==> config.mk <==
export PLATFORM = ihp-sg13g2
export DESIGN_NAME = itermdu
export DESIGN_NICKNAME = d
export VERILOG_FILES = /design/src/rtl/itermdu_pkg.sv /design/src/rtl/itermdu_divstep.sv /design/src/rtl/itermdu.sv
export SDC_FILE = /design/constraint.sdc
export NUM_CORES = 1
export LEC_CHECK = 0
export BUFFER_PORTS_ARGS = -buffer_cell sg13g2_buf_4
export CAP_MARGIN = 20
export CORE_UTILIZATION = 35
export DETAILED_ROUTE_END_ITERATION = 8
export GPL_ROUTABILITY_DRIVEN = 1
export PLACE_DENSITY = 0.52
export SLEW_MARGIN = 0
export SYNTH_ARGS = -nofsm -noshare
export SYNTH_HDL_FRONTEND = slang
export SYNTH_SLANG_ARGS = --single-unit
==> constraint.sdc <==
create_clock -name clk -period 3.55 [get_ports clk]
set_input_delay 0.71 -clock clk [delete_from_list [all_inputs] [get_ports clk]]
set_output_delay 0.71 -clock clk [all_outputs]
set_load 0.03 [all_outputs]
==> src/rtl/itermdu_pkg.sv <==
// Shared definitions for the iterative multiply/divide unit: function codes and FSM state type.
// FUNC_MADD/FUNC_MSUB are accepted only when ITERMDU_MADD_EN is defined.
package itermdu_pkg;

  localparam int W_FUNC = 3;

  localparam logic [W_FUNC-1:0] FUNC_MUL  = 3'd0;
  localparam logic [W_FUNC-1:0] FUNC_DIV  = 3'd1;
  localparam logic [W_FUNC-1:0] FUNC_MADD = 3'd2;
  localparam logic [W_FUNC-1:0] FUNC_MSUB = 3'd3;

  typedef enum logic [2:0] {
    StIdle,
    StMul,
    StDiv,
    StFix,
    StDone
  } itermdu_state_t;

  function automatic logic func_valid(input logic [W_FUNC-1:0] f);
`ifdef ITERMDU_MADD_EN
    return (f == FUNC_MUL) || (f == FUNC_DIV) || (f == FUNC_MADD) || (f == FUNC_MSUB);
`else
    return (f == FUNC_MUL) || (f == FUNC_DIV);
`endif
  endfunction

endpackage

==> src/rtl/itermdu_divstep.sv <==
// One combinational restoring-division step: trial-subtract the divisor from the shifted
// partial remainder and keep the difference when it does not borrow.
module itermdu_divstep #(
  parameter int unsigned WIDTH = 32
) (
  input  logic [WIDTH:0]   rem_in,
  input  logic [WIDTH-1:0] divisor,
  output logic [WIDTH-1:0] rem_out,
  output logic             q
);

  always_comb begin
    q = (rem_in >= {1'b0, divisor});
    // A kept difference is always below the divisor, so it fits in WIDTH bits.
    rem_out = q ? (rem_in[WIDTH-1:0] - divisor) : rem_in[WIDTH-1:0];
  end

endmodule

==> src/rtl/itermdu.sv <==
// Iterative multiply/divide unit with busy/done handshake and registered {hi, lo} result.
// Define ITERMDU_MADD_EN to enable multiply-accumulate/subtract against {hi_in, lo_in}.
module itermdu
  import itermdu_pkg::*;
#(
  parameter int unsigned WIDTH    = 32,
  parameter int unsigned MUL_STEP = 1
) (
  input  logic              clk,
  input  logic              rst_n,
  input  logic              start,
  input  logic [W_FUNC-1:0] func,
  input  logic              sign,
  input  logic [WIDTH-1:0]  source_a,
  input  logic [WIDTH-1:0]  source_b,
  input  logic [WIDTH-1:0]  hi_in,
  input  logic [WIDTH-1:0]  lo_in,
  input  logic              flush,
  output logic              busy,
  output logic              done,
  output logic [WIDTH-1:0]  hi,
  output logic [WIDTH-1:0]  lo
);

  localparam int unsigned CW = $clog2(WIDTH + 1);
  localparam int unsigned PW = WIDTH + MUL_STEP;
  localparam logic [CW-1:0] KMul = CW'(WIDTH / MUL_STEP);
  localparam logic [CW-1:0] KDiv = CW'(WIDTH);

  itermdu_state_t state, state_next;

  logic [WIDTH-1:0]   a_mag, a_raw, b_mag;
  logic [2*WIDTH-1:0] acc;
  logic [WIDTH-1:0]   rem;
  logic [CW-1:0]      cnt;
  logic               neg_res, neg_rem, div_zero;
  logic [W_FUNC-1:0]  func_q;

  logic               accept, is_div;
  logic [WIDTH-1:0]   abs_a, abs_b;

  assign accept = start && func_valid(func) && ((state == StIdle) || (state == StDone));
  assign is_div = (func == FUNC_DIV);
  assign abs_a  = (sign && source_a[WIDTH-1]) ? -source_a : source_a;
  assign abs_b  = (sign && source_b[WIDTH-1]) ? -source_b : source_b;

  // Multiply step: add multiplicand times the low MUL_STEP multiplier bits, shift right.
  logic [MUL_STEP-1:0]         digit;
  logic [PW-1:0]               partial, sum;
  logic [2*WIDTH+MUL_STEP-1:0] wide;
  logic [2*WIDTH-1:0]          acc_mul;

  always_comb begin
    digit   = acc[MUL_STEP-1:0];
    partial = PW'(a_mag) * PW'(digit);
    sum     = PW'(acc[2*WIDTH-1:WIDTH]) + partial;
    wide    = {sum, acc[WIDTH-1:0]};
    acc_mul = wide[2*WIDTH+MUL_STEP-1:MUL_STEP];
  end

  // Divide step: dividend bits shift out of acc's low word, quotient bits shift in.
  logic [WIDTH-1:0]   rem_div;
  logic               qbit;
  logic [2*WIDTH-1:0] acc_div;

  itermdu_divstep #(.WIDTH(WIDTH)) u_divstep (
    .rem_in  ({rem, acc[WIDTH-1]}),
    .divisor (b_mag),
    .rem_out (rem_div),
    .q       (qbit)
  );

  assign acc_div = {acc[2*WIDTH-1:WIDTH], acc[WIDTH-2:0], qbit};

  logic [2*WIDTH-1:0] prod, res_mul;
  logic [WIDTH-1:0]   res_hi, res_lo;

  always_comb begin
    prod = neg_res ? -acc : acc;
`ifdef ITERMDU_MADD_EN
    if (func_q == FUNC_MADD) begin
      res_mul = {hi_in, lo_in} + prod;
    end else if (func_q == FUNC_MSUB) begin
      res_mul = {hi_in, lo_in} - prod;
    end else begin
      res_mul = prod;
    end
`else
    res_mul = prod;
`endif
    if (func_q != FUNC_DIV) begin
      {res_hi, res_lo} = res_mul;
    end else if (div_zero) begin
      res_hi = a_raw;
      res_lo = '1;
    end else begin
      res_hi = neg_rem ? -rem : rem;
      res_lo = neg_res ? -acc[WIDTH-1:0] : acc[WIDTH-1:0];
    end
  end

`ifndef ITERMDU_MADD_EN
  logic unused_acc_in;
  assign unused_acc_in = ^{hi_in, lo_in};
`endif

  always_ff @(posedge clk) begin
    if (!rst_n) begin
      state <= StIdle;
    end else begin
      state <= state_next;
    end
  end

  always_comb begin
    state_next = state;
    unique case (state)
      StIdle, StDone: state_next = accept ? (is_div ? StDiv : StMul) : StIdle;
      StMul, StDiv:   if (cnt == CW'(1)) state_next = StFix;
      StFix:          state_next = StDone;
      default:        state_next = StIdle;
    endcase
    if (flush) state_next = StIdle;
  end

  always_comb begin
    busy = (state == StMul) || (state == StDiv) || (state == StFix);
    done = (state == StDone);
  end

  always_ff @(posedge clk) begin
    if (!rst_n) begin
      a_mag    <= '0;
      a_raw    <= '0;
      b_mag    <= '0;
      acc      <= '0;
      rem      <= '0;
      cnt      <= '0;
      neg_res  <= 1'b0;
      neg_rem  <= 1'b0;
      div_zero <= 1'b0;
      func_q   <= '0;
      hi       <= '0;
      lo       <= '0;
    end else if (accept && !flush) begin
      a_mag    <= abs_a;
      a_raw    <= source_a;
      b_mag    <= abs_b;
      acc      <= {{WIDTH{1'b0}}, is_div ? abs_a : abs_b};
      rem      <= '0;
      cnt      <= is_div ? KDiv : KMul;
      neg_res  <= sign && (source_a[WIDTH-1] ^ source_b[WIDTH-1]);
      neg_rem  <= sign && source_a[WIDTH-1];
      div_zero <= (source_b == '0);
      func_q   <= func;
    end else if (state == StMul) begin
      acc <= acc_mul;
      cnt <= cnt - CW'(1);
    end else if (state == StDiv) begin
      acc <= acc_div;
      rem <= rem_div;
      cnt <= cnt - CW'(1);
    end else if ((state == StFix) && !flush) begin
      hi <= res_hi;
      lo <= res_lo;
    end
  end

endmodule

==> impl_metrics.csv, run 1 <==
group,metric,value,unit
die,die-width,358,µm
min_path,hold-path-cell-count,1,
sta,fmax,307,MHz
sta,fin_crit,3250,ps
cells_and_area,final_common_cell,"nand2_1",
synthesis,synth-main-ff-cell,"dfrbpq_1",
die,tap_cells,0,
critical_path,cp_slowest_cell,"o21ai_1",
clocking,clock-root-buffer,"buf_16",
die,die_area,128000,µm²
grt,grt_overflow_total,0,
place,hpwl,78400,µm
synthesis,yosysUniqueCellTypes,36,
sta,fin_setup_tns,0,ps
sta,drv_fanout,0,
sta,fin_crit_sh,0.916,
grt,grt_max_degree,9,
die,fp.coreArea,104000,µm²
pwr,power.leakage,4040,nW
grt,grtUsageTotal,0.0954,
synthesis,yosysSeqAreaShare,0.362,
critical_path,endpoint_kind,"flip-flop",
route,wl_per_cell,29.9,µm
critical_path,worst-r2r-setup-slack,300,ps
synthesis,synth.avg_cell_area,12.9,µm²
place,place_area,39600,µm²
pwr,worst_ir_drop_vdd,5150,µV
sta,hold_viol,0,
clocking,cts_setup_buffers,0,
critical_path,r2r_cells,17,
die,initial_core_util,0.353,
critical_path,critPathKind,"reg2reg",
cells_and_area,design_area,41800,µm²
pwr,powerDensity,194,nW/µm²
critical_path,crit_start,"acc[0]$_SDFFE_PN0P_",
clocking,clk_pin_slew,30,ps
grt,grt_pass1_vias,19149,
sta,fin_worst_skew,15.8,ps
cells_and_area,nets,3298,
route,vias,19361,
critical_path,critical-path-top-delay-family,"compound AO/OA/AOI/OAI gates",
synthesis,syn-cell-area,36600,µm²
critical_path,path_cells,"buf_1 -> buf_1 -> buf_1 -> nand2_1 -> a221oi_1 -> nand2_1 -> nor2_1 -> or4_1 -> a221oi_1 -> o21ai_1 -> and2_1 -> o21ai_1 -> a221oi_1 -> nor3_1 -> o21ai_1 -> o21ai_1 -> a221oi_1",
flow_run,drv.max_cap_violation_count,0,
place,routabilityCongestion,0.533,
synthesis,synth_cells,2823,
route,viasPerCell,6.11,
route,drt-initial-drc-count,1208,
cells_and_area,synthToLayoutAreaGrowth,14.3,%
clocking,cts_htree_levels,3,
clocking,cts_buffers,43,
cells_and_area,diodes,0,
synthesis,synth-seq-cells,270,
critical_path,crit_cells,17,
route,drt_pre_antenna_iters,5,
min_path,hold_path.class,"reg2reg",
run_status,status,"complete, no violations",
die,fp.dieH,358,µm
cells_and_area,fill_cells,6634,
critical_path,required,3690,ps
route,routed_wirelength,94800,µm
route,drc_errors,0,
cells_and_area,mostFrequentLayoutCells,"nand2_1 (421), o21ai_1 (365), dfrbpq_1 (270), tiehi (270), a21oi_1 (251)",
route,antenna_left,0,
sta,worstMarginPinSlew,661,ps
grt,grt_pass1_wl,141000,µm
synthesis,synth-warning-count,1,
clocking,clockBufferDepth,3,
critical_path,max_stage_delay,330,ps
clocking,cts_tree,"done",
grt,antenna_found_initial,0,
clocking,clock_sinks,270,
critical_path,worstPathMaxFanout,8,
min_path,holdCritStartpoint,"func_q[2]$_SDFFE_PN0P_",
sta,setup_viol,0,
sta,hold_slack,278,ps
clocking,post_cts_resized,0,
die,rows,85,
critical_path,crit_buf_inv,3,
die,ios,202,
place,numPortBuffers,137,
sta,relSlewSlack,0.737,
critical_path,cp-start-kind,"flip-flop",
sta,rsz0062_at_grt,"false",
critical_path,r2r_start,"acc[0]$_SDFFE_PN0P_",
critical_path,crit_arrival,3390,ps
clocking,clock_latency,290,ps
clocking,cts_hold_buf,0,
sta,finalMaxSlewViolations,0,
cells_and_area,drive_gt1_frac,0.0663,
[final timing paths]
path | to
hold / removal | func_q[2]$_SDFFE_PN0P_
setup reg to reg | acc[63]$_SDFFE_PP0P_
setup / recovery | acc[63]$_SDFFE_PP0P_
hold reg to reg | func_q[2]$_SDFFE_PN0P_
[flip-flops by register name (all words and copies together) (netlist names)]
register and flops:
rem 32, acc 64, state 3, func_q 3, hi 32, a_raw 31, neg_rem 1, b_mag 32
lo 32, div_zero 1, neg_res 1, a_mag 32, cnt 6
[cells by family after synthesis]
| family | Yosys count | synth area share |
|---|---|---|
| multiplexers | 10 | 0.00496 |
| AND/OR/NAND/NOR | 1055 | 0.242 |
| XOR/XNOR | 259 | 0.103 |
| buffers and inverters | 495 | 0.0960 |
| other | 1 | 0.000199 |
| flip-flops | 270 | 0.362 |
| AO/OA/AOI/OAI | 733 | 0.192 |
[stage by stage]
stage / utilization / setup WS (ps) / power, mW / cells
4_1_cts: 0.403 / 356 / 8.16 / 3167
3_3_place_gp: 0.382 / 281 / 5.11 / 3117
3_5_place_dp: 0.382 / 210 / 5.12 / 3117
5_1_grt: 0.403 / 58.3 / 8.38 / 3167
6_report: 0.403 / 297 / 8.13 / 3167
2_1_floorplan: - / 504 / 4.84 / 3092
[report_power, final]
part | internal [mW] | switching, mW
Clock | 2.01 | 1.03
Combinational | 0.314 | 0.546
Sequential | 4.18 | 0.0403
Total | 6.51 | 1.62
[routing by layer]
layer   up-vias  GRT usage  wire length (µm)
Metal3      482      0.160             44000
Metal1     9954          -                 -
Metal5        -          0                38
Metal2     8914      0.224             47100
Metal4       11    0.00336              3610
[Yosys cell counts, types with 33 or more instances]
cell type	instances	area [µm²]
xnor2_1	165	2400
nor2_1	207	1500
nand3_1	99	898
inv_1	131	713
and2_1	43	390
or2_1	35	318
dfrbpq_1	270	13200
buf_1	338	2450
xor2_1	94	1360
nor4_1	33	359
nand2_1	421	3060
nor3_1	60	544
a21o_1	33	419
nand2b_1	51	463
o21ai_1	365	3310
a21oi_1	251	2280
a22oi_1	56	608
[area by class of cell]
class	instances	area, µm²	area share
Clock inverter	1	7.26	0.000174
Multi-Input combinational cell	2057	19800	0.474
Inverter	131	713	0.0171
Timing Repair Buffer	389	3850	0.0922
Sequential cell	270	13200	0.316
Tie cell	270	1960	0.0469
Clock buffer	49	2220	0.0532
(Power assumes the default switching activity.)
==> inputs of run 2 (changes only) <==
CORE_MARGIN = 20   (was unset)
clock period = 3 ns   (was 3.55 ns; I/O delays follow)
==> run 2 against run 1 <==
Count of clock-buffer cells in the layout stayed put. Sequential share of layout area is 0.71 points lower. Power is 19% higher. Sequential power is 18% higher. Final area is 2.3% higher. Global-route usage is 0.15 points lower. Worst hold slack worse by 1.7 ps. Combinational power is 29% higher. Sequential cell count stayed put. Maximum frequency is 16% higher. Register-to-register slack worse by 110 ps.
==> impl_metrics.csv, run 2 (synthesis gave the netlist of run 1 again) <==
group,metric,value,unit
sta,fin_crit,2810,ps
route,vias,19693,
cells_and_area,final_cells,3272,
place,hpwl,80400,µm
cells_and_area,final_common_cell,"nand2_1",
critical_path,required,3150,ps
grt,grtUsageTotal,0.0940,
place,routabilityCongestion,0.526,
critical_path,critical-path-top-delay-family,"compound AO/OA/AOI/OAI gates",
min_path,hold_path.class,"reg2reg",
critical_path,path_cells,"buf_4 -> buf_1 -> buf_2 -> buf_2 -> a21oi_1 -> o21ai_1 -> or2_1 -> or4_1 -> a221oi_1 -> buf_2 -> o21ai_1 -> buf_2 -> a21o_1 -> a221oi_1 -> o21ai_1 -> o21ai_1 -> buf_1 -> and3_1 -> nor3_1 -> nor3_1",
clocking,clockBufferDepth,3,
die,die_area,132000,µm²
clocking,clock_latency,280,ps
clocking,cts_hold_buf,0,
sta,fin_crit_sh,0.938,
sta,hold_viol,0,
sta,fin_setup_tns,0,ps
place,dp.cells,3211,
cells_and_area,diodes,0,
critical_path,worstPathMaxFanout,8,
sta,fin_worst_skew,8.67,ps
sta,relSlewSlack,0.751,
place,numPortBuffers,137,
place,post-place-ws,-131,ps
cells_and_area,regMostFlops,"acc",
sta,finalMaxSlewViolations,0,
critical_path,critPathKind,"reg2reg",
route,routed_wirelength,97000,µm
route,wl_per_cell,29.7,µm
die,ios,202,
cells_and_area,synthToLayoutAreaGrowth,17.0,%
die,fp.dieH,363,µm
clocking,clock_sinks,270,
route,metal2_length,48200,µm
sta,worstMarginPinSlew,624,ps
die,fp.coreArea,102000,µm²
die,tap_cells,0,
run_status,status,"complete, no violations",
grt,grt_overflow_total,0,
sta,worst_slack,187,ps
route,antenna_left,0,
cells_and_area,drive_gt1_frac,0.0737,
grt,grt_pass1_wl,142000,µm
route,drc_errors,0,
clocking,cts_htree_levels,3,
critical_path,endpoint_kind,"flip-flop",
pwr,power.leakage,3910,nW
sta,hold_slack,277,ps
sta,drv_fanout,0,
pwr,worst_ir_drop_vdd,7570,µV
route,drt-initial-drc-count,1108,
cells_and_area,largest_register_ffs,64,
critical_path,cp_slowest_cell,"a221oi_1",
clocking,cts_tree,"done",
sta,rsz0062_at_grt,"true",
critical_path,crit_arrival,2960,ps
clocking,clk_pin_slew,30,ps
clocking,cts_buffers,43,
critical_path,max_stage_delay,230,ps
critical_path,crit_buf_inv,7,
cells_and_area,nets,3403,
grt,antenna_found_initial,0,
pwr,powerDensity,227,nW/µm²
route,viasPerCell,6.02,
route,dr_wl_metal3,44800,µm
critical_path,cp-start-kind,"flip-flop",
route,wl_metal4,4100,µm
die,initial_core_util,0.357,
sta,fmax,356,MHz
grt,grt_pass1_vias,19407,
route,drt_pre_antenna_iters,5,
grt,grt_max_degree,9,
clocking,clock-root-buffer,"buf_16",
flow_run,drv.max_cap_violation_count,0,
cells_and_area,mostFrequentLayoutCells,"nand2_1 (421), o21ai_1 (365), buf_1 (322)",
sta,setup_viol,0,
die,rows,84,
die,die-width,363,µm
==> run 2: cell types whose count changed in the layout (fill, tap and decap cells not counted), sizes merged <==
cell / previous run / this run
buf: 438 / 543
==> run 2: worst reg2reg max path, delay by kind of cell (launching register included) <==
kind,cells,stage delay [ps]
AND/OR/NAND/NOR,5,580
flip-flops,1,200
AO/OA/AOI/OAI,8,1060
buffers and inverters,7,860
==> run 2: metrics by stage <==
| stage | power (mW) | instance area (µm²) | util |
|---|---|---|---|
| floorplan | 5.73 | 38500 | - |
| global placement | 6.12 | 40400 | 0.394 |
| CTS | 9.72 | 42600 | 0.416 |
| global route | 10.0 | 42800 | 0.417 |
| detailed placement | 6.13 | 40400 | 0.394 |
| finish | 9.70 | 42800 | 0.417 |
==> run 2: final timing paths <==
path	slack, ps	end	from	depth (start not counted)
setup reg to reg	190	acc[60]$_SDFFE_PP0P_	acc[0]$_SDFFE_PN0P_	20
hold reg to reg	280	func_q[2]$_SDFFE_PN0P_	func_q[2]$_SDFFE_PN0P_	1
hold / removal	280	func_q[2]$_SDFFE_PN0P_	func_q[2]$_SDFFE_PN0P_	1
setup / recovery	190	acc[60]$_SDFFE_PP0P_	acc[0]$_SDFFE_PN0P_	20
==> run 2: layer usage <==
metal | track usage | share of wire | up-vias
Metal5 | 0 | 0.00016 | -
Metal2 | 0.219 | 0.50 | 8981
Metal1 | - | - | 10151
Metal3 | 0.158 | 0.46 | 553
Metal4 | 0.00419 | 0.042 | 8
==> run 2: cell type report <==
class / count / area, µm²
fillers: 6506 / 59700
multi-input cells: 2057 / 19900
flip-flops and latches: 270 / 13200
repair buffers: 494 / 4760
clock buffers: 49 / 2220
tie cells: 270 / 1960
inverters: 131 / 713
clock inverters: 1 / 7.26
==> run 2: power by group <==
part / total (mW) / switching [mW] / internal [mW]
Clock: 3.60 / 1.22 / 2.38
Sequential: 5.00 / 0.0433 / 4.95
Combinational: 1.11 / 0.667 / 0.439
==> run 2: repair_timing <==
action                                  in CTS  in global routing
endpoints found under the setup margin       0                 13
gates resized for setup                      0                 10
setup buffers                                0                 11
==> inputs of run 3 (changes only) <==
CAP_MARGIN = 30   (was 20)
CORE_UTILIZATION = 45   (was 35)
PLACE_DENSITY = 0.64   (was 0.52)
==> run 3 against run 2 <==
Final cell count down 0.86%. Sequential power barely moved. Via count is 1.4% higher. Clock skew rose by 2.5 ps. Global-route usage up 1.7 points. Worst hold slack about the same. Critical endpoint is now acc[61]$_SDFFE_PP0P_. Highest routed layer unchanged.
==> impl_metrics.csv, run 3 (synthesis gave the netlist of run 1 again) <==
group,metric,value,unit
run_status,status,"complete, no violations",
route,drt_pre_antenna_iters,7,
critical_path,endpoint_kind,"flip-flop",
sta,worstMarginPinSlew,616,ps
clocking,cts_tree,"done",
pwr,powerDensity,227,nW/µm²
cells_and_area,drive_gt1_frac,0.0731,
clocking,cts_htree_levels,3,
pwr,finalPower,9.64,mW
min_path,hold_path.class,"reg2reg",
critical_path,worstPathMaxFanout,7,
die,rows,74,
route,viasPerCell,6.16,
critical_path,max_stage_delay,230,ps
sta,fin_crit,2890,ps
cells_and_area,diodes,0,
clocking,clock-root-buffer,"buf_16",
clocking,cts_buffers,43,
critical_path,crit_end,"acc[61]$_SDFFE_PP0P_",
critical_path,critPathKind,"reg2reg",
grt,grtUsageTotal,0.111,
cells_and_area,mostFrequentLayoutCells,"nand2_1 (421), o21ai_1 (365), buf_1 (297)",
place,routabilityCongestion,0.508,
grt,antenna_found_initial,0,
sta,setup_viol,0,
sta,fmax,347,MHz
route,wl_metal4,5410,µm
route,routed_wirelength,91800,µm
flow_run,drv.max_cap_violation_count,0,
clocking,clk_pin_slew,30,ps
sta,fin_setup_tns,0,ps
cells_and_area,largest_register_ffs,64,
route,vias,19971,
grt,grt_max_degree,9,
route,antenna_left,0,
place,hpwl,75000,µm
place,numPortBuffers,137,
cells_and_area,fill_cells,4686,
clocking,clock_latency,280,ps
critical_path,path_common_cell,"o21ai_1",
critical_path,worst-r2r-setup-slack,110,ps
critical_path,r2r_cells,19,
die,fp.dieH,325,µm
critical_path,r2r_start,"a_mag[1]$_SDFFE_PN0P_",
critical_path,crit_arrival,3040,ps
die,fp.coreArea,79600,µm²
critical_path,reg2reg_to,"acc[61]$_SDFFE_PP0P_",
critical_path,required,3150,ps
route,drt-initial-drc-count,1243,
grt,grt_pass1_vias,19168,
die,die-width,325,µm
critical_path,path_cells,"a22oi_1 -> nor4_2 -> or4_1 -> a221oi_1 -> buf_2 -> nor2_1 -> or4_1 -> a221oi_1 -> o21ai_1 -> buf_2 -> and2_1 -> o21ai_1 -> a221oi_1 -> nor3_1 -> buf_2 -> o21ai_1 -> buf_1 -> o21ai_1 -> and4_1",
sta,rsz0062_at_grt,"true",
pwr,power.leakage,2510,nW
sta,fin_worst_skew,11.2,ps
die,die_area,106000,µm²
clocking,clock_sinks,270,
cells_and_area,synthToLayoutAreaGrowth,16.2,%
route,drc_errors,0,
cells_and_area,final_common_cell,"nand2_1",
sta,relSlewSlack,0.754,
die,tap_cells,0,
place,dp.cells,3177,
die,initial_core_util,0.459,
cells_and_area,final_cells,3244,
critical_path,cp-start-kind,"flip-flop",
route,metal2_length,47100,µm
grt,grt_pass1_wl,137000,µm
route,wl_per_cell,28.3,µm
sta,drv_fanout,0,
cells_and_area,regMostFlops,"acc",
min_path,holdCritStartpoint,"func_q[2]$_SDFFE_PN0P_",
route,dr_wl_metal3,39200,µm
die,ios,202,
critical_path,crit_start,"a_mag[1]$_SDFFE_PN0P_",
cells_and_area,nets,3375,
pwr,worst_ir_drop_vdd,6090,µV
sta,finalMaxSlewViolations,0,
grt,grt_overflow_total,0,
critical_path,cp_slowest_cell,"a22oi_1",
sta,fin_crit_sh,0.962,
clocking,clockBufferDepth,3,
sta,hold_viol,0,
==> run 3: layout make-up <==
cell class / instances / area, µm² / area share
clock buffers: 49 / 2220 / 0.0523
clock inverters: 1 / 7.26 / 0.000171
inverters: 131 / 713 / 0.0168
multi-input cells: 2057 / 19800 / 0.467
flip-flops and latches: 270 / 13200 / 0.312
tie cells: 270 / 1960 / 0.0462
repair buffers: 466 / 4490 / 0.106
==> run 3: critical path: cells and delay by family (launching register included) <==
kind                   cells  cell delay (ps)
AOI/OAI and AO/OA          8             1170
and+or+nand+nor            7              950
buffers and inverters      4              460
DFF                        1              200
==> run 3: per-stage QoR <==
stage / cell area [µm²] / setup WS, ps / utilization / hold slack (ps)
floorplan: 38500 / 64.1 / - / 254
global placement: 40100 / -38.5 / 0.503 / 264
detailed placement: 40100 / -40.8 / 0.503 / 267
CTS: 42300 / 56.1 / 0.531 / 276
global route: 42500 / -100 / 0.533 / 280
finish: 42500 / 115 / 0.533 / 277
==> run 3: repair_timing <==
item / 4_1_cts / 5_1_grt
gates resized for setup: 0 / 8
hold buffers: 0 / 0
setup buffers: 0 / 17
endpoints found under the setup margin: 0 / 26
==> run 3: worst min-delay path by stage <==
stage,end,slack [ps],cells past startpoint
global placement,func_q[1]$_SDFFE_PN0P_,260,1
global route,func_q[2]$_SDFFE_PN0P_,280,1
floorplan,func_q[1]$_SDFFE_PN0P_,250,1
finish,func_q[2]$_SDFFE_PN0P_,280,1
CTS,func_q[2]$_SDFFE_PN0P_,280,1
detailed placement,func_q[2]$_SDFFE_PN0P_,270,1
==> run 3: where the power goes <==
part	total (mW)	switching, mW	internal, mW
clock network	3.58	1.21	2.38
registers	5.00	0.0462	4.95
logic	1.06	0.653	0.407
==> run 3: layer usage <==
layer   track usage  part of all wire  vias up
Metal5            0          0.000065        -
Metal4      0.00369             0.059        2
Metal3        0.171              0.43      696
Metal2        0.282              0.51     9195
Metal1            -                 -    10078
